File: src/rtl/memory_if.sv
// Data bus between the memory stage and the data memory.
// Signals:
//   mem_req   : request strobe from the memory stage
//   mem_write : 1 = store, 0 = load
//   mem_addr  : word-aligned byte address
//   mem_wdata : store data, already replicated across byte lanes
//   mem_wstrb : byte-lane write enables
//   mem_ready : memory accepts/completes the request this cycle
//   mem_rdata : full read word returned with mem_ready
interface memory_if;
    logic        mem_req;
    logic        mem_write;
    logic [31:0] mem_addr;
    logic [31:0] mem_wdata;
    logic [3:0]  mem_wstrb;
    logic        mem_ready;
    logic [31:0] mem_rdata;

    modport master (
        output mem_req, mem_write, mem_addr, mem_wdata, mem_wstrb,
        input  mem_ready, mem_rdata
    );

    modport slave (
        input  mem_req, mem_write, mem_addr, mem_wdata, mem_wstrb,
        output mem_ready, mem_rdata
    );
endinterface

File: src/rtl/memory.sv
// Pipeline memory stage: issues loads/stores on the data bus, formats store
// data and load results, and registers the instruction towards writeback.
// Optional feature: define MEM_MISALIGN_TRAP_EN to trap misaligned half/word
// accesses (ecause 4 load, 6 store) instead of ignoring the low address bits.
// Ports:
//   clk, reset          : clock, synchronous active-high reset
//   *_in                : execute-side instruction fields
//   stall_in/invalidate : hold outputs / squash the current instruction
//   stall_out           : asks upstream to hold while the bus is busy
//   data_hazard         : destination of the live instruction in this stage
//   bus                 : data bus (memory_if master)
//   *_out               : registered writeback-side fields
module memory (
    input  logic        clk,
    input  logic        reset,
    input  logic [31:0] pc_in,
    input  logic [31:0] next_pc_in,
    input  logic [31:0] alu_data_in,
    input  logic [31:0] rs2_data_in,
    input  logic [31:0] csr_data_in,
    input  logic        branch_taken_in,
    input  logic        load_in,
    input  logic        store_in,
    input  logic [1:0]  load_store_size_in,
    input  logic        load_signed_in,
    input  logic [1:0]  write_select_in,
    input  logic [5:0]  rd_addr_in,
    input  logic [11:0] csr_addr_in,
    input  logic        mret_in,
    input  logic        wfi_in,
    input  logic        valid_in,
    input  logic [3:0]  ecause_in,
    input  logic        exception_in,
    input  logic        stall_in,
    input  logic        invalidate,
    output logic        stall_out,
    output logic [4:0]  data_hazard,
    memory_if.master    bus,
    output logic [31:0] pc_out,
    output logic [31:0] next_pc_out,
    output logic [31:0] alu_data_out,
    output logic [31:0] csr_data_out,
    output logic [31:0] load_data_out,
    output logic        branch_taken_out,
    output logic [1:0]  write_select_out,
    output logic [5:0]  rd_addr_out,
    output logic [11:0] csr_addr_out,
    output logic        mret_out,
    output logic        wfi_out,
    output logic        valid_out,
    output logic [3:0]  ecause_out,
    output logic        exception_out
);
    localparam int unsigned XLEN = 32;
    localparam int unsigned SW   = 4;

    typedef enum logic {IDLE, WAIT} state_t;

    state_t            r_state, w_state_next;
    logic              r_req_write, r_req_sign, r_kill, r_buf_valid;
    logic [XLEN-1:0]   r_req_addr, r_req_wdata, r_buf_data;
    logic [SW-1:0]     r_req_wstrb;
    logic [1:0]        r_req_size, r_req_off;

    logic              w_mem_op, w_misaligned, w_access, w_bubble;
    logic              w_req, w_req_g, w_done, w_write, w_sign, w_kill;
    logic              w_advance, w_ld_hit;
    logic [1:0]        w_in_off, w_off, w_size;
    logic [XLEN-1:0]   w_st_data, w_addr, w_wdata, w_load_val;
    logic [SW-1:0]     w_st_strb, w_wstrb;

    // Pick the byte/half lane out of a read word and extend it.
    function automatic logic [XLEN-1:0] f_extract(input logic [XLEN-1:0] d,
                                                  input logic [1:0] size,
                                                  input logic sgn,
                                                  input logic [1:0] off);
        logic [7:0]      b;
        logic [15:0]     h;
        logic [XLEN-1:0] res;
        b = d[{off, 3'b000} +: 8];
        h = off[1] ? d[31:16] : d[15:0];
        case (size)
            2'd0:    res = {{24{sgn & b[7]}}, b};
            2'd1:    res = {{16{sgn & h[15]}}, h};
            default: res = d;
        endcase
        return res;
    endfunction

    assign w_mem_op = valid_in && !exception_in && !invalidate && (load_in || store_in);

`ifdef MEM_MISALIGN_TRAP_EN
    assign w_misaligned = w_mem_op &&
        (((load_store_size_in == 2'd1) && alu_data_in[0]) ||
         (load_store_size_in[1] && (alu_data_in[1:0] != 2'b00)));
`else
    assign w_misaligned = 1'b0;
`endif

    assign w_access = w_mem_op && !w_misaligned;

    // Low address bits that matter for the access size; the rest are ignored.
    always_comb begin
        w_in_off  = 2'b00;
        w_st_data = rs2_data_in;
        w_st_strb = 4'b1111;
        case (load_store_size_in)
            2'd0: begin
                w_in_off  = alu_data_in[1:0];
                w_st_data = {4{rs2_data_in[7:0]}};
                w_st_strb = 4'b0001 << alu_data_in[1:0];
            end
            2'd1: begin
                w_in_off  = {alu_data_in[1], 1'b0};
                w_st_data = {2{rs2_data_in[15:0]}};
                w_st_strb = 4'b0011 << {alu_data_in[1], 1'b0};
            end
            default: ;
        endcase
    end

    // Next state and bus drive; WAIT replays the request latched in IDLE.
    always_comb begin
        w_state_next = r_state;
        w_req        = 1'b0;
        w_done       = 1'b0;
        w_write      = store_in;
        w_addr       = {alu_data_in[31:2], 2'b00};
        w_wdata      = w_st_data;
        w_wstrb      = w_st_strb;
        w_size       = load_store_size_in;
        w_sign       = load_signed_in;
        w_off        = w_in_off;
        w_kill       = 1'b0;
        case (r_state)
            IDLE: begin
                if (w_access && !r_buf_valid) begin
                    w_req = 1'b1;
                    if (bus.mem_ready) w_done = 1'b1;
                    else               w_state_next = WAIT;
                end
            end
            WAIT: begin
                w_req   = 1'b1;
                w_write = r_req_write;
                w_addr  = r_req_addr;
                w_wdata = r_req_wdata;
                w_wstrb = r_req_wstrb;
                w_size  = r_req_size;
                w_sign  = r_req_sign;
                w_off   = r_req_off;
                w_kill  = r_kill || invalidate;
                if (bus.mem_ready) begin
                    w_done       = 1'b1;
                    w_state_next = IDLE;
                end
            end
            default: w_state_next = IDLE;
        endcase
    end

    assign w_req_g       = w_req && !reset;
    assign bus.mem_req   = w_req_g;
    assign bus.mem_write = w_req_g && w_write;
    assign bus.mem_addr  = w_addr;
    assign bus.mem_wdata = w_wdata;
    assign bus.mem_wstrb = w_wstrb;
    assign stall_out     = w_req_g && !bus.mem_ready;
    assign data_hazard   = (valid_in && !exception_in && !invalidate) ? rd_addr_in[4:0] : 5'd0;

    assign w_bubble   = !valid_in || invalidate || w_kill;
    assign w_advance  = !stall_in && !(w_req && !bus.mem_ready);
    assign w_load_val = r_buf_valid ? r_buf_data
                                    : f_extract(bus.mem_rdata, w_size, w_sign, w_off);
    assign w_ld_hit   = r_buf_valid || (w_done && !w_write && !w_kill);

    // State, latched request, stalled-result buffer and writeback registers.
    always_ff @(posedge clk) begin
        if (reset) begin
            r_state          <= IDLE;
            r_req_write      <= 1'b0;
            r_req_addr       <= '0;
            r_req_wdata      <= '0;
            r_req_wstrb      <= '0;
            r_req_size       <= '0;
            r_req_sign       <= 1'b0;
            r_req_off        <= '0;
            r_kill           <= 1'b0;
            r_buf_valid      <= 1'b0;
            r_buf_data       <= '0;
            pc_out           <= '0;
            next_pc_out      <= '0;
            alu_data_out     <= '0;
            csr_data_out     <= '0;
            load_data_out    <= '0;
            branch_taken_out <= 1'b0;
            write_select_out <= '0;
            rd_addr_out      <= '0;
            csr_addr_out     <= '0;
            mret_out         <= 1'b0;
            wfi_out          <= 1'b0;
            valid_out        <= 1'b0;
            ecause_out       <= '0;
            exception_out    <= 1'b0;
        end else begin
            r_state <= w_state_next;
            if (r_state == IDLE) begin
                r_req_write <= w_write;
                r_req_addr  <= w_addr;
                r_req_wdata <= w_wdata;
                r_req_wstrb <= w_wstrb;
                r_req_size  <= w_size;
                r_req_sign  <= w_sign;
                r_req_off   <= w_off;
                r_kill      <= 1'b0;
            end else if (invalidate) begin
                r_kill <= 1'b1;
            end

            // A completion that cannot retire yet is parked so the bus is not re-used.
            if (w_done && stall_in && !w_kill) begin
                r_buf_valid <= 1'b1;
                r_buf_data  <= w_write ? '0 : w_load_val;
            end else if (!stall_in || invalidate) begin
                r_buf_valid <= 1'b0;
            end

            if (w_advance) begin
                pc_out           <= pc_in;
                next_pc_out      <= next_pc_in;
                alu_data_out     <= alu_data_in;
                csr_data_out     <= csr_data_in;
                load_data_out    <= w_ld_hit ? w_load_val : '0;
                branch_taken_out <= branch_taken_in;
                write_select_out <= write_select_in;
                rd_addr_out      <= rd_addr_in;
                csr_addr_out     <= csr_addr_in;
                mret_out         <= mret_in;
                wfi_out          <= wfi_in;
                valid_out        <= !w_bubble;
                exception_out    <= !w_bubble && (exception_in || w_misaligned);
                ecause_out       <= w_misaligned ? (load_in ? 4'd4 : 4'd6) : ecause_in;
            end else if (!stall_in) begin
                // Waiting on the bus: hand writeback a bubble meanwhile.
                valid_out     <= 1'b0;
                exception_out <= 1'b0;
            end
        end
    end
endmodule

File: src/flat_wrapper.sv
// flat-port wrapper written by rule: the top's interface ports become plain ports
module memory_flat 
  (clk, reset, pc_in, next_pc_in, alu_data_in, rs2_data_in, csr_data_in, branch_taken_in, load_in, store_in, load_store_size_in, load_signed_in, write_select_in, rd_addr_in, csr_addr_in, mret_in, wfi_in, valid_in, ecause_in, exception_in, stall_in, invalidate, stall_out, data_hazard, pc_out, next_pc_out, alu_data_out, csr_data_out, load_data_out, branch_taken_out, write_select_out, rd_addr_out, csr_addr_out, mret_out, wfi_out, valid_out, ecause_out, exception_out, bus_mem_req, bus_mem_write, bus_mem_addr, bus_mem_wdata, bus_mem_wstrb, bus_mem_ready, bus_mem_rdata);
  memory_if bus_i ();
  input  logic clk;
  input  logic reset;
  input  logic [31:0] pc_in;
  input  logic [31:0] next_pc_in;
  input  logic [31:0] alu_data_in;
  input  logic [31:0] rs2_data_in;
  input  logic [31:0] csr_data_in;
  input  logic branch_taken_in;
  input  logic load_in;
  input  logic store_in;
  input  logic [1:0] load_store_size_in;
  input  logic load_signed_in;
  input  logic [1:0] write_select_in;
  input  logic [5:0] rd_addr_in;
  input  logic [11:0] csr_addr_in;
  input  logic mret_in;
  input  logic wfi_in;
  input  logic valid_in;
  input  logic [3:0] ecause_in;
  input  logic exception_in;
  input  logic stall_in;
  input  logic invalidate;
  output logic stall_out;
  output logic [4:0] data_hazard;
  output logic [31:0] pc_out;
  output logic [31:0] next_pc_out;
  output logic [31:0] alu_data_out;
  output logic [31:0] csr_data_out;
  output logic [31:0] load_data_out;
  output logic branch_taken_out;
  output logic [1:0] write_select_out;
  output logic [5:0] rd_addr_out;
  output logic [11:0] csr_addr_out;
  output logic mret_out;
  output logic wfi_out;
  output logic valid_out;
  output logic [3:0] ecause_out;
  output logic exception_out;
  output wire logic [$bits(bus_i.mem_req)-1:0] bus_mem_req;
  output wire logic [$bits(bus_i.mem_write)-1:0] bus_mem_write;
  output wire logic [$bits(bus_i.mem_addr)-1:0] bus_mem_addr;
  output wire logic [$bits(bus_i.mem_wdata)-1:0] bus_mem_wdata;
  output wire logic [$bits(bus_i.mem_wstrb)-1:0] bus_mem_wstrb;
  input wire logic [$bits(bus_i.mem_ready)-1:0] bus_mem_ready;
  input wire logic [$bits(bus_i.mem_rdata)-1:0] bus_mem_rdata;
  assign bus_mem_req = bus_i.mem_req;
  assign bus_mem_write = bus_i.mem_write;
  assign bus_mem_addr = bus_i.mem_addr;
  assign bus_mem_wdata = bus_i.mem_wdata;
  assign bus_mem_wstrb = bus_i.mem_wstrb;
  assign bus_i.mem_ready = bus_mem_ready;
  assign bus_i.mem_rdata = bus_mem_rdata;
  memory u_core (.clk(clk), .reset(reset), .pc_in(pc_in), .next_pc_in(next_pc_in), .alu_data_in(alu_data_in), .rs2_data_in(rs2_data_in), .csr_data_in(csr_data_in), .branch_taken_in(branch_taken_in), .load_in(load_in), .store_in(store_in), .load_store_size_in(load_store_size_in), .load_signed_in(load_signed_in), .write_select_in(write_select_in), .rd_addr_in(rd_addr_in), .csr_addr_in(csr_addr_in), .mret_in(mret_in), .wfi_in(wfi_in), .valid_in(valid_in), .ecause_in(ecause_in), .exception_in(exception_in), .stall_in(stall_in), .invalidate(invalidate), .stall_out(stall_out), .data_hazard(data_hazard), .bus(bus_i), .pc_out(pc_out), .next_pc_out(next_pc_out), .alu_data_out(alu_data_out), .csr_data_out(csr_data_out), .load_data_out(load_data_out), .branch_taken_out(branch_taken_out), .write_select_out(write_select_out), .rd_addr_out(rd_addr_out), .csr_addr_out(csr_addr_out), .mret_out(mret_out), .wfi_out(wfi_out), .valid_out(valid_out), .ecause_out(ecause_out), .exception_out(exception_out));
endmodule
File: config.mk
export PLATFORM = asap7
export DESIGN_NAME = memory_flat
export DESIGN_NICKNAME = d
export VERILOG_FILES = /design/src/rtl/memory_if.sv /design/src/rtl/memory.sv /design/src/flat_wrapper.sv
export SDC_FILE = /design/constraint.sdc
export NUM_CORES = 1
export LEC_CHECK = 0
export ABC_AREA = 1
export ABC_CLOCK_PERIOD_IN_PS = 1310
export BUFFER_PORTS_ARGS = -buffer_cell BUFx2_ASAP7_75t_R
export CORE_MARGIN = 1.5
export CORE_UTILIZATION = 28
export CORNER = WC
export DETAILED_ROUTE_END_ITERATION = 10
export SLEW_MARGIN = 40
export SYNTH_ARGS = -nofsm -noshare
export SYNTH_HDL_FRONTEND = slang
export SYNTH_SLANG_ARGS = --single-unit
File: constraint.sdc
# times in ps, capacitances in fF
create_clock -name clk -period 1310 [get_ports clk]
set_input_delay 327.5 -clock clk [delete_from_list [all_inputs] [get_ports clk]]
set_output_delay 327.5 -clock clk [all_outputs]
set_load 0.5 [all_outputs]
### Yosys cells after proc, flatten, opt, wreduce, memory -nomap -nowiden

Cells that the tools add are included.
Widths: inputs -> output; s select.

* word-level logic and storage cells: 99
* input port bits: 231
* flip-flop bits (word level): 298

* shifts and indexed selects: 3
* bitwise logic cells: 3
* multiplexer cells: 30
* reduce and logical (&&, ||, !) cells: 35
* equal/unequal tests: 3

Operators by type and width (count)
* $mux 32: 5
* $pmux 32 s2: 2
* $shiftx 32x6->8: 1
* $mux 16: 1
* $logic_and 1x1->1: 14
* $mux 1: 13
* $logic_not 1->1: 11
* $pmux 4 s2: 1
* $logic_or 1x1->1: 6
* $pmux 1 s2: 3
* $mux 5: 1
* $eq 2x1->1 const B: 2
* $logic_not 2->1: 2
* $mux 2: 2
* $mux 4: 1
* $pmux 2 s2: 1
* $shl 1x2->4 const A: 1
* $shl 2x2->4 const A: 1
* $and 1x1->1: 2
* $ne 2x1->1 const B: 1
* $reduce_bool 2->1: 1
* $reduce_or 2->1: 1
* $not 1->1: 1

### Longest topological paths before layout

Gate-level depths: netlist (run 1).

* depth in word-level cells: 11
* depth in mapped cells: 13

### Least setup slack after synthesis (run 1)

Ideal clock, no wire load.

* path type: input to output
* from: input load_store_size_in[1]
* to: output bus_mem_wdata[31]
* setup slack: 402.4 ps
* arrival: 580.1 ps
* buffers on the path: 2
* data required time: 982.5 ps
* stages: 6
* cell sequence: BUFx3 -> BUFx2 -> NOR2x1 -> NAND2x1 -> AO32x1 -> INVx1

* word-level cells in the longest chain between the ends: 3

Ends and longest elaborated chain
* start: declaration: line flat_wrapper.sv:15 `input logic [1:0] load_store_size_in;`
* $eq 2x1->1 / $logic_not 2->1 (equally long branches): line memory.sv:107 `case (load_store_size_in)`
* $pmux 32 s2 *: line memory.sv:107
* $mux 32 *: line memory.sv:135 `case (r_state)`
* end: declaration: line flat_wrapper.sv:46 `output wire logic [$bits(bus_i.mem_wdata)-1:0] bus_mem_wdata;`

Mark *: on every way between the ends. The rest lies on a longest branch, timed or not.

### Worst setup path in the final report (run 1)

Same ends and word-level chain as after synthesis.

==> summary.json, run 1 <==
{
  "initial_core_util": {"value": 0.283},
  "grt_start_max_net_pins": {"value": 71},
  "power.density": {"value": 1960, "unit": "mW/mm2"},
  "ant_nets": {"value": 0},
  "number_of_synthesized_register_bits": {"value": 298},
  "netlist-cell-type-count": {"value": 33},
  "grt_pass1_vias": {"value": 14272},
  "period_share": {"value": 0.781},
  "worst_pin_slew": {"value": 176, "unit": "ps"},
  "die_area": {"value": 885, "unit": "um2"},
  "ctsHoldBuffers": {"value": 0},
  "final_max_slew_viol_count": {"value": 0},
  "setup-tns-final": {"value": 0, "unit": "ps"},
  "setup_viol": {"value": 0},
  "die-height": {"value": 29.8, "unit": "um"},
  "critPathArrivalTime": {"value": 696, "unit": "ps"},
  "critical_path.endpoint_type": {"value": "output port"},
  "reg2reg_setup_slack": {"value": 538, "unit": "ps"},
  "type_of_the_most_critical_hold_path": {"value": "reg2reg"},
  "cts.repair_timing.setup_buffer_count": {"value": 0},
  "post-place-cells": {"value": 2267},
  "post-dp-hpwl": {"value": 4660, "unit": "um"},
  "startpoint_type": {"value": "input pin"},
  "cp_max_fo": {"value": 15},
  "path_class": {"value": "in2out"},
  "post_synth_instance_area": {"value": 200, "unit": "um2"},
  "htree_levels": {"value": 1},
  "static-leakage-power": {"value": 3.13, "unit": "uW"},
  "postLayoutCoreUtil": {"value": 0.353},
  "rsz0062_at_grt": {"value": "false"},
  "post_cts.resized_instances": {"value": 0},
  "maxCapViolCount": {"value": 0},
  "worst_setup_path_startpoint": {"value": "load_store_size_in[1]"},
  "vias": {"value": 15567},
  "gp_routability_congestion": {"value": 0.571},
  "skew": {"value": 11.8, "unit": "ps"},
  "global_route.usage.total": {"value": 0.0784},
  "globalRouteOverflowTotal": {"value": 0},
  "grt_pass1_wl": {"value": 8830, "unit": "um"},
  "layout_common_cells": {"value": "BUFx2_ASAP7_75t_R (504), OA21x2_ASAP7_75t_R (315), DFFHQNx1_ASAP7_75t_R (296)"},
  "postSynth.asyncResetShare": {"value": 0},
  "cts.path.max_buffers": {"value": 3},
  "min_period": {"value": 1023, "unit": "ps"},
  "pre_repair_dr_iteration_count": {"value": 4},
  "cts_tree": {"value": "done"},
  "coreArea": {"value": 707, "unit": "um2"},
  "hold_viol": {"value": 0},
  "synthesis.area_per_instance": {"value": 0.124, "unit": "um2"},
  "cts_inserted_buffers": {"value": 19},
  "reg2regPathDepth": {"value": 13},
  "dr.first_iter.drc_count": {"value": 342},
  "detail_route.drc_violations": {"value": 0},
  "drt_wl_total": {"value": 6030, "unit": "um"},
  "timing.fmax": {"value": 977, "unit": "MHz"},
  "non_filler_instance_count_after_layout": {"value": 2317},
  "clk_pin_slew_worst_setup_hold_paths": {"value": 23, "unit": "ps"},
  "crit-reg2reg-capture": {"value": "u_core.r_buf_data[25]$_SDFFE_PP0P_"},
  "io_pins": {"value": 496},
  "total_power": {"value": 489, "unit": "uW"},
  "layout_commonest_cell": {"value": "BUFx2_ASAP7_75t_R"},
  "layout.nets": {"value": 2289},
  "count_of_warnings_emitted_by_yosys": {"value": 1},
  "fraction_of_final_layout_cells_with_drive_strength_greater_than_1": {"value": 0.471},
  "ir_worst_vdd": {"value": 1580, "unit": "uV"},
  "synth_nets": {"value": 1848},
  "fin_hold_ws": {"value": 99.2, "unit": "ps"},
  "timing.critical_path.to": {"value": "bus_mem_wdata[31]"},
  "status": {"value": "finished, final reports clean"},
  "synth-seq-area-share": {"value": 0.434},
  "clk_latency_worst_skew_pair": {"value": 128, "unit": "ps"},
  "critPathRequiredTime": {"value": 983, "unit": "ps"},
  "timing.max_slew.rel_slack": {"value": 0.449},
  "placementRows": {"value": 98},
  "synthCells": {"value": 1617},
  "rr_startpoint": {"value": "u_core.r_state$_SDFF_PP0_"},
  "library_cell_used_as_clock_root_buffer": {"value": "BUFx8_ASAP7_75t_R"},
  "syn2layout_area_growth": {"value": 24.7, "unit": "%"},
  "ys.flop_type": {"value": "DFFHQNx1_ASAP7_75t_R"},
  "wl_per_cell": {"value": 2.60, "unit": "um"},
  "drt-vias-per-instance": {"value": 6.72},
  "antenna-diode-count": {"value": 0},
  "port_buffers": {"value": 495},
  "tritoncts_num_sinks": {"value": 298},
  "chipWidth": {"value": 29.8, "unit": "um"}
}
[worst min-delay path by stage]
stage	start	to	cells after the start
final	u_core.r_req_addr[0]$_SDFFE_PP0N_	u_core.r_req_addr[0]$_SDFFE_PP0N_	2
after global routing	u_core.csr_data_out[7]$_SDFFE_PP0P_	u_core.csr_data_out[7]$_SDFFE_PP0P_	2
after CTS	u_core.r_req_addr[0]$_SDFFE_PP0N_	u_core.r_req_addr[0]$_SDFFE_PP0N_	2
after detailed placement	u_core.r_req_addr[1]$_SDFFE_PP0N_	u_core.r_req_addr[1]$_SDFFE_PP0N_	2
after global placement	u_core.r_req_addr[1]$_SDFFE_PP0N_	u_core.r_req_addr[1]$_SDFFE_PP0N_	2
after floorplan	u_core.exception_out$_SDFFE_PP0P_	u_core.exception_out$_SDFFE_PP0P_	3
[registers in the layout, indices dropped and copies added, names as in the netlist, 2 cells and up]
signal,count
u_core.next_pc_out,32
u_core.csr_addr_out,12
u_core.r_buf_data,32
u_core.r_req_wdata,32
u_core.pc_out,32
u_core.write_select_out,2
u_core.r_req_addr,32
u_core.r_req_wstrb,4
u_core.rd_addr_out,6
u_core.csr_data_out,32
u_core.ecause_out,4
u_core.load_data_out,32
u_core.alu_data_out,32
u_core.r_req_off,2
u_core.r_req_size,2
[report_power, final]
part           internal (uW)  switching [uW]
Sequential               225            3.53
Clock                   87.4            79.4
Combinational           47.1            43.4
Total                    360             126
[synth_stat cells, types with 2 or more instances]
library cell | count | share of area
INVx1_ASAP7_75t_R | 257 | 0.056
NOR2x1_ASAP7_75t_R | 103 | 0.045
NAND3x1_ASAP7_75t_R | 2 | 0.0016
AO21x1_ASAP7_75t_R | 81 | 0.035
OA21x2_ASAP7_75t_R | 315 | 0.16
AND2x2_ASAP7_75t_R | 71 | 0.031
DFFHQNx1_ASAP7_75t_R | 298 | 0.43
OAI21x1_ASAP7_75t_R | 3 | 0.0017
BUFx2_ASAP7_75t_R | 109 | 0.040
AO32x1_ASAP7_75t_R | 8 | 0.0047
NOR2x2_ASAP7_75t_R | 6 | 0.0044
AO221x1_ASAP7_75t_R | 8 | 0.0058
AO22x1_ASAP7_75t_R | 3 | 0.0020
AOI21x1_ASAP7_75t_R | 131 | 0.076
BUFx3_ASAP7_75t_R | 7 | 0.0031
AOI22x1_ASAP7_75t_R | 8 | 0.0058
NAND2x1_ASAP7_75t_R | 182 | 0.079
AND3x1_ASAP7_75t_R | 10 | 0.0044
[logic make-up after synthesis]
| group | count (synthesis) | synth area share |
|---|---|---|
| flops | 298 | 0.434 |
| simple gates | 381 | 0.170 |
| buf+inv | 378 | 0.102 |
| compound gates | 560 | 0.295 |
[final cells by class]
cell class	instances	area [um2]
fill	3347	457
multi-input combinational	941	93.1
sequential	298	86.9
timing repair buffer	538	43.3
inverter	260	11.6
tap	246	7.17
clock buffer	28	6.88
clock inverter	6	1.06
[layer usage]
metal | share of wire | wire [um] | up-vias | GRT usage
M7 | 0 | 0 | - | 0
M6 | 0 | 0 | 0 | 0
M5 | 0.056 | 336 | 0 | 0.0245
M4 | 0.12 | 752 | 259 | 0.0376
M3 | 0.43 | 2580 | 1051 | 0.144
M2 | 0.39 | 2360 | 8266 | 0.180
M1 | - | - | 5991 | -
[through the flow]
step / setup WS [ps] / instance area [um2]
after floorplan: 402 / 200
after global placement: 227 / 237
after detailed placement: 224 / 239
after CTS: 223 / 247
after global routing: 259 / 250
final: 287 / 250
[critical path: stages]
cell	delay, ps
BUFx2_ASAP7_75t_R	76
NOR2x2_ASAP7_75t_R	70
INVx1_ASAP7_75t_R	37
BUFx3_ASAP7_75t_R	43
OA21x2_ASAP7_75t_R	40
AO32x1_ASAP7_75t_R	46
INVx1_ASAP7_75t_R	18
BUFx2_ASAP7_75t_R	30
Note: power is estimated with default switching activity, not from simulation.
==> run 2: changes to the inputs <==
Settings changed: ABC_CLOCK_PERIOD_IN_PS 1310 to 1070.
Clock period 1310 ps to 1070 ps, I/O delays scaled along.
==> run 2 against run 1 <==
  * Clock power rose by 29%
  * First-iteration DRC count shrank 31%
  * Register-to-register slack lost 240 ps
  * Worst hold slack got worse by 0.73 ps
  * Largest power group unchanged
  * Combinational power is 21% higher
  * Power is 24% higher
  * Design area fell by 0.23%
  * Critical path depth is 1 lower
  * Clock skew is 0.32 ps higher
  * Sequential power grew 22%
  * Wire length hardly changed
==> summary.json, run 2 (synthesis gave the netlist of run 1 again) <==
{
  "status": {"value": "finished, final reports clean"},
  "port_buffers": {"value": 495, "change": "unchanged"},
  "skew": {"value": 12.1, "unit": "ps", "change": "+0.318 ps"},
  "rsz0062_at_grt": {"value": "false"},
  "timing.fmax": {"value": 1120, "unit": "MHz"},
  "worst_pin_slew": {"value": 181, "unit": "ps", "change": "+4.87 ps"},
  "path_class": {"value": "in2out"},
  "ant_nets": {"value": 0, "change": "unchanged"},
  "maxCapViolCount": {"value": 0, "change": "unchanged"},
  "type_of_the_most_critical_hold_path": {"value": "reg2reg"},
  "setup-tns-final": {"value": 0, "unit": "ps", "change": "unchanged"},
  "seq_area": {"value": 86.9, "unit": "um2", "change": "unchanged"},
  "drt-vias-per-instance": {"value": 6.70, "change": "-0.29%"},
  "io_pins": {"value": 496, "change": "unchanged"},
  "total_power": {"value": 608, "unit": "uW", "change": "+24%"},
  "gp_routability_congestion": {"value": 0.561, "change": "-1.7%"},
  "startpoint_type": {"value": "input pin"},
  "cts_tree": {"value": "done"},
  "static-leakage-power": {"value": 3.12, "unit": "uW", "change": "-0.24%"},
  "clk_latency_worst_skew_pair": {"value": 129, "unit": "ps", "change": "about the same"},
  "library_cell_used_as_clock_root_buffer": {"value": "BUFx8_ASAP7_75t_R"},
  "pre_repair_dr_iteration_count": {"value": 4, "change": "unchanged"},
  "dr_wl_m3": {"value": 2500, "unit": "um", "change": "-2.9%"},
  "timing.max_slew.rel_slack": {"value": 0.433, "change": "-0.0152"},
  "power.density": {"value": 2440, "unit": "mW/mm2", "change": "+25%"},
  "final_max_slew_viol_count": {"value": 0, "change": "unchanged"},
  "cts.path.max_buffers": {"value": 3, "change": "unchanged"},
  "min_period": {"value": 897, "unit": "ps"},
  "layout_commonest_cell": {"value": "BUFx2_ASAP7_75t_R"},
  "vias": {"value": 15482, "change": "-0.55%"},
  "coreArea": {"value": 707, "unit": "um2", "change": "unchanged"},
  "die_area": {"value": 885, "unit": "um2", "change": "unchanged"},
  "drt_wl_total": {"value": 6030, "unit": "um", "change": "about the same"},
  "cp_max_fo": {"value": 15, "change": "unchanged"},
  "chipWidth": {"value": 29.8, "unit": "um", "change": "unchanged"},
  "placementRows": {"value": 98, "change": "unchanged"},
  "global_route.usage.total": {"value": 0.0783, "change": "-0.000123"},
  "globalRouteOverflowTotal": {"value": 0, "change": "unchanged"},
  "setup_viol": {"value": 0, "change": "unchanged"},
  "layout.nets": {"value": 2284, "change": "-0.22%"},
  "period_share": {"value": 0.838},
  "tritoncts_num_sinks": {"value": 298, "change": "unchanged"},
  "syn2layout_area_growth": {"value": 24.5, "unit": "%"},
  "hold_viol": {"value": 0, "change": "unchanged"},
  "area_taken_by_multi_input_logic_gates": {"value": 93.1, "unit": "um2", "change": "unchanged"},
  "fillCellCount": {"value": 3372, "change": "+0.75%"},
  "layout_common_cells": {"value": "BUFx2_ASAP7_75t_R (507), OA21x2_ASAP7_75t_R (315), DFFHQNx1_ASAP7_75t_R (296)"},
  "wl_m4": {"value": 824, "unit": "um", "change": "+9.6%"},
  "die-height": {"value": 29.8, "unit": "um", "change": "unchanged"},
  "route.layer.m2.wl": {"value": 2340, "unit": "um", "change": "-1.1%"},
  "ctsHoldBuffers": {"value": 0, "change": "unchanged"},
  "grt_pass1_vias": {"value": 14106, "change": "-1.2%"},
  "fin_hold_ws": {"value": 98.5, "unit": "ps", "change": "-0.725 ps"},
  "antenna-diode-count": {"value": 0, "change": "unchanged"},
  "detail_route.drc_violations": {"value": 0, "change": "unchanged"},
  "clk_pin_slew_worst_setup_hold_paths": {"value": 22, "unit": "ps", "change": "about the same"},
  "grt_start_max_net_pins": {"value": 63, "change": "-11%"},
  "cts_inserted_buffers": {"value": 20, "change": "+1"},
  "htree_levels": {"value": 1, "change": "unchanged"},
  "wl_per_cell": {"value": 2.61, "unit": "um", "change": "+0.24%"},
  "critical_path.endpoint_type": {"value": "output port"},
  "ir_worst_vdd": {"value": 1990, "unit": "uV", "change": "+26%"},
  "post_cts.resized_instances": {"value": 0, "change": "unchanged"},
  "dr.first_iter.drc_count": {"value": 235, "change": "-31%"},
  "cts.repair_timing.setup_buffer_count": {"value": 0, "change": "unchanged"},
  "post-dp-hpwl": {"value": 4680, "unit": "um", "change": "+0.47%"},
  "critPathArrivalTime": {"value": 629, "unit": "ps", "change": "-66 ps"},
  "fraction_of_final_layout_cells_with_drive_strength_greater_than_1": {"value": 0.470, "change": "-0.00154"},
  "postLayoutCoreUtil": {"value": 0.353, "change": "-0.000804"},
  "critPathRequiredTime": {"value": 803, "unit": "ps", "change": "-180 ps"},
  "reg2reg_setup_slack": {"value": 301, "unit": "ps", "change": "-237 ps"},
  "initial_core_util": {"value": 0.283, "change": "unchanged"},
  "grt_pass1_wl": {"value": 8760, "unit": "um", "change": "-0.82%"}
}
## run 2: cell count changes in the layout (fill, tap and decap cells not counted), moves of 3 or more
cell | before | now
BUFx12_ASAP7_75t_R | 7 | 0
BUFx16f_ASAP7_75t_R | 22 | 27
BUFx10_ASAP7_75t_R | 6 | 2
BUFx5_ASAP7_75t_R | 3 | 7
BUFx2_ASAP7_75t_R | 504 | 507
BUFx6f_ASAP7_75t_R | 8 | 5
## run 2: area by class of cell
cell class              count  share of cell area
well taps                 246              0.0288
clock buffers              33              0.0320
multi-input cells         941               0.373
repair buffers            532               0.170
clock inverters             1             0.00140
flip-flops and latches    298               0.349
inverters                 260              0.0464
## run 2: path summary, 6_finish.rpt
check                                                        from                           endpoint  cells after the start
worst min-delay path            u_core.r_req_addr[1]$_SDFFE_PP0N_  u_core.r_req_addr[1]$_SDFFE_PP0N_                      2
worst max register to register          u_core.r_state$_SDFF_PP0_  u_core.r_buf_data[4]$_SDFFE_PP0P_                     10
worst max-delay path                        load_store_size_in[1]                   bus_mem_wdata[8]                      7
worst min register to register  u_core.r_req_addr[1]$_SDFFE_PP0N_  u_core.r_req_addr[1]$_SDFFE_PP0N_                      2
## run 2: metrics by stage
stage                     worst slack, ps  cells  cell area (um2)
after global routing                  144   2311              249
after floorplan                       282   1617              200
after detailed placement              166   2271              239
after CTS                             166   2305              248
after global placement                170   2262              237
final                                 173   2311              249
## run 2: layer usage
metal  vias up  track usage
M1        5980            -
M2        8202        0.179
M3        1018        0.140
M4         280       0.0409
M5           2       0.0277
M6           0            0
M7           -            0
## run 2: critical path: stages
cell	delay, ps
BUFx2_ASAP7_75t_R	76
NOR2x2_ASAP7_75t_R	66
INVx1_ASAP7_75t_R	60
BUFx2_ASAP7_75t_R	62
NAND2x1_ASAP7_75t_R	22
AOI22x1_ASAP7_75t_R	26
BUFx2_ASAP7_75t_R	40
## run 2: power by group
group          switching [uW]  internal [uW]
clock network            93.8            121
logic                    52.6           57.2
registers                4.49            276
total                     151            454
==> run 3: changes to the inputs <==
Settings changed: ABC_CLOCK_PERIOD_IN_PS 1070 to 890.
Clock period 1070 ps to 890 ps, I/O delays scaled along.
==> run 3 against run 2 <==
  * Register-to-register slack got worse by 120 ps
  * Sequential share of layout area shrank 0.065 points
  * Design area up 0.19%
  * Wire length is 0.28% higher
  * Die area unchanged
  * Sequential cell count did not move
  * Power increased by 20%
  * Global-route usage barely moved
  * Clock power grew 20%
  * Sequential power rose by 20%
==> summary.json, run 3 (synthesis gave the netlist of run 1 again) <==
{
  "period_share": {"value": 0.950},
  "worst_hold_path.num_cells": {"value": 3, "change": "+1"},
  "setup_viol": {"value": 0, "change": "unchanged"},
  "detail_route.drc_violations": {"value": 0, "change": "unchanged"},
  "crit-reg2reg-capture": {"value": "u_core.load_data_out[26]$_SDFFE_PP0P_"},
  "wl_per_cell": {"value": 2.61, "unit": "um", "change": "about the same"},
  "fillCellCount": {"value": 3342, "change": "-0.89%"},
  "die_area": {"value": 885, "unit": "um2", "change": "unchanged"},
  "dr.first_iter.drc_count": {"value": 208, "change": "-11%"},
  "ir_worst_vdd": {"value": 2020, "unit": "uV", "change": "+1.6%"},
  "total_power": {"value": 731, "unit": "uW", "change": "+20%"},
  "critPathRequiredTime": {"value": 668, "unit": "ps", "change": "-135 ps"},
  "syn2layout_area_growth": {"value": 24.7, "unit": "%"},
  "fraction_of_final_layout_cells_with_drive_strength_greater_than_1": {"value": 0.472, "change": "+0.00179"},
  "global_route.usage.total": {"value": 0.0787, "change": "+0.000399"},
  "post-dp-hpwl": {"value": 4710, "unit": "um", "change": "+0.64%"},
  "layout.nets": {"value": 2290, "change": "+0.26%"},
  "cts.repair_timing.setup_buffer_count": {"value": 0, "change": "unchanged"},
  "worst_pin_slew": {"value": 192, "unit": "ps", "change": "+10.3 ps"},
  "ant_nets": {"value": 0, "change": "unchanged"},
  "startpoint_type": {"value": "flip-flop"},
  "area_taken_by_multi_input_logic_gates": {"value": 93.1, "unit": "um2", "change": "unchanged"},
  "skew": {"value": 11.4, "unit": "ps", "change": "-0.653 ps"},
  "placementRows": {"value": 98, "change": "unchanged"},
  "path_buf_inv": {"value": 5, "change": "+1"},
  "tritoncts_num_sinks": {"value": 298, "change": "unchanged"},
  "pre_repair_dr_iteration_count": {"value": 4, "change": "unchanged"},
  "cts_tree": {"value": "done"},
  "reg2regPathDepth": {"value": 14, "change": "+4"},
  "grt_pass1_wl": {"value": 8870, "unit": "um", "change": "+1.3%"},
  "status": {"value": "finished, final reports clean"},
  "power.density": {"value": 2920, "unit": "mW/mm2", "change": "+20%"},
  "final_max_slew_viol_count": {"value": 0, "change": "unchanged"},
  "critPathArrivalTime": {"value": 623, "unit": "ps", "change": "-6 ps"},
  "path_cells": {"value": "BUFx3, BUFx6f, BUFx16f, BUFx16f, NOR2x1, AO21x1, BUFx2"},
  "initial_core_util": {"value": 0.283, "change": "unchanged"},
  "hold_viol": {"value": 0, "change": "unchanged"},
  "io_pins": {"value": 496, "change": "unchanged"},
  "reg2reg_setup_slack": {"value": 177, "unit": "ps", "change": "-124 ps"},
  "worst_hold_startpoint": {"value": "u_core.valid_out$_SDFFE_PP0P_"},
  "timing.fmax": {"value": 1180, "unit": "MHz"},
  "maxCapViolCount": {"value": 0, "change": "unchanged"},
  "rr_startpoint": {"value": "u_core.r_state$_SDFF_PP0_"},
  "vias": {"value": 15624, "change": "+0.92%"},
  "chipWidth": {"value": 29.8, "unit": "um", "change": "unchanged"},
  "critPathMaxStageDelay": {"value": 155, "unit": "ps", "change": "+79 ps"},
  "seq_area": {"value": 86.9, "unit": "um2", "change": "unchanged"},
  "grt_pass1_vias": {"value": 14285, "change": "+1.3%"},
  "htree_levels": {"value": 1, "change": "unchanged"},
  "sink_of_the_worst_hold_path": {"value": "u_core.valid_out$_SDFFE_PP0P_"},
  "grt_start_max_net_pins": {"value": 72, "change": "+14%"},
  "port_buffers": {"value": 495, "change": "unchanged"},
  "coreArea": {"value": 707, "unit": "um2", "change": "unchanged"},
  "setup-tns-final": {"value": 0, "unit": "ps", "change": "unchanged"},
  "layout_common_cells": {"value": "BUFx2_ASAP7_75t_R (508), OA21x2_ASAP7_75t_R (315), DFFHQNx1_ASAP7_75t_R (296)"},
  "critical_path.endpoint_type": {"value": "output port"},
  "layout_commonest_cell": {"value": "BUFx2_ASAP7_75t_R"},
  "gp_routability_congestion": {"value": 0.566, "change": "+0.77%"},
  "type_of_the_most_critical_hold_path": {"value": "reg2reg"},
  "static-leakage-power": {"value": 3.12, "unit": "uW", "change": "about the same"},
  "cts.path.max_buffers": {"value": 3, "change": "unchanged"},
  "path_class": {"value": "reg2out"},
  "drt-vias-per-instance": {"value": 6.74, "change": "+0.61%"},
  "crit_path_top_delay_cell": {"value": "DFFHQNx3_ASAP7_75t_R"},
  "die-height": {"value": 29.8, "unit": "um", "change": "unchanged"},
  "critical_path.most_common_cell": {"value": "BUFx16f_ASAP7_75t_R"},
  "clk_latency_worst_skew_pair": {"value": 129, "unit": "ps", "change": "about the same"},
  "library_cell_used_as_clock_root_buffer": {"value": "BUFx8_ASAP7_75t_R"},
  "cts_inserted_buffers": {"value": 19, "change": "-5.0%"},
  "cp_max_fo": {"value": 29, "change": "+14"},
  "worst_setup_path_startpoint": {"value": "u_core.r_state$_SDFF_PP0_"},
  "drt_wl_total": {"value": 6050, "unit": "um", "change": "+0.28%"},
  "antenna-diode-count": {"value": 0, "change": "unchanged"},
  "globalRouteOverflowTotal": {"value": 0, "change": "unchanged"},
  "clk_pin_slew_worst_setup_hold_paths": {"value": 24, "unit": "ps", "change": "about the same"},
  "min_period": {"value": 846, "unit": "ps"},
  "timing.max_slew.rel_slack": {"value": 0.401, "change": "-0.0323"},
  "cp_top_family": {"value": "buffers and inverters"},
  "rsz0062_at_grt": {"value": "false"}
}
run 3: cell type report:
type,instances,area share
Inverter,260,0.0464
Clock buffer,27,0.0291
Multi-Input combinational cell,941,0.372
Tap cell,246,0.0287
Clock inverter,7,0.00560
Timing Repair Buffer,539,0.170
Sequential cell,298,0.348
run 3: power by group:
group | internal [uW] | switching [uW]
clock | 139 | 119
sequential | 331 | 5.32
combinational | 68.4 | 64.0
run 3: through the flow:
stage / hold WS, ps / setup WS, ps / utilization / cells / area, um2
3_3_place_gp: 98.5 / 79.1 / 0.336 / 2270 / 238
2_1_floorplan: 96.6 / 192 / - / 1617 / 200
3_5_place_dp: 97.8 / 70.9 / 0.339 / 2277 / 239
5_1_grt: 101 / 15.5 / 0.353 / 2318 / 250
6_report: 97.7 / 44.3 / 0.353 / 2318 / 250
4_1_cts: 98.8 / 20.4 / 0.351 / 2311 / 248
run 3: routing by layer:
layer,wire [um],GRT usage
M2,2340,0.181
M3,2530,0.142
M4,799,0.0390
M5,373,0.0270
M6,2,0
M7,0,0
run 3: what timing repair did:
action / CTS / global route
setup endpoints to repair: 0 / 1
hold buffers: 0 / 0
resized for setup: 0 / 1
run 3: worst max path at each step:
| stage | endpoint | depth (start not counted) | slack (ps) |
|---|---|---|---|
| after floorplan | bus_mem_wdata[31] | 6 | 192 |
| after global placement | bus_mem_wdata[31] | 7 | 79 |
| after global routing | bus_mem_addr[31] | 7 | 15 |
| after CTS | bus_mem_addr[31] | 7 | 20 |
| final | bus_mem_addr[31] | 7 | 44 |
| after detailed placement | bus_mem_wdata[31] | 7 | 71 |
run 3: worst reg2reg max path, stage delays in order (launching register included):
cell and delay [ps]:
DFFHQNx3_ASAP7_75t_R 155, INVx4_ASAP7_75t_R 61, NAND2x1_ASAP7_75t_R 76, INVx1_ASAP7_75t_R 59, OAI21x1_ASAP7_75t_R 31, NAND2x1_ASAP7_75t_R 35, NAND2x1_ASAP7_75t_R 20, NAND2x1_ASAP7_75t_R 34
AOI21x1_ASAP7_75t_R 26, BUFx3_ASAP7_75t_R 43, BUFx3_ASAP7_75t_R 40, BUFx3_ASAP7_75t_R 36, AOI21x1_ASAP7_75t_R 29, NAND2x1_ASAP7_75t_R 21, AOI21x1_ASAP7_75t_R 19
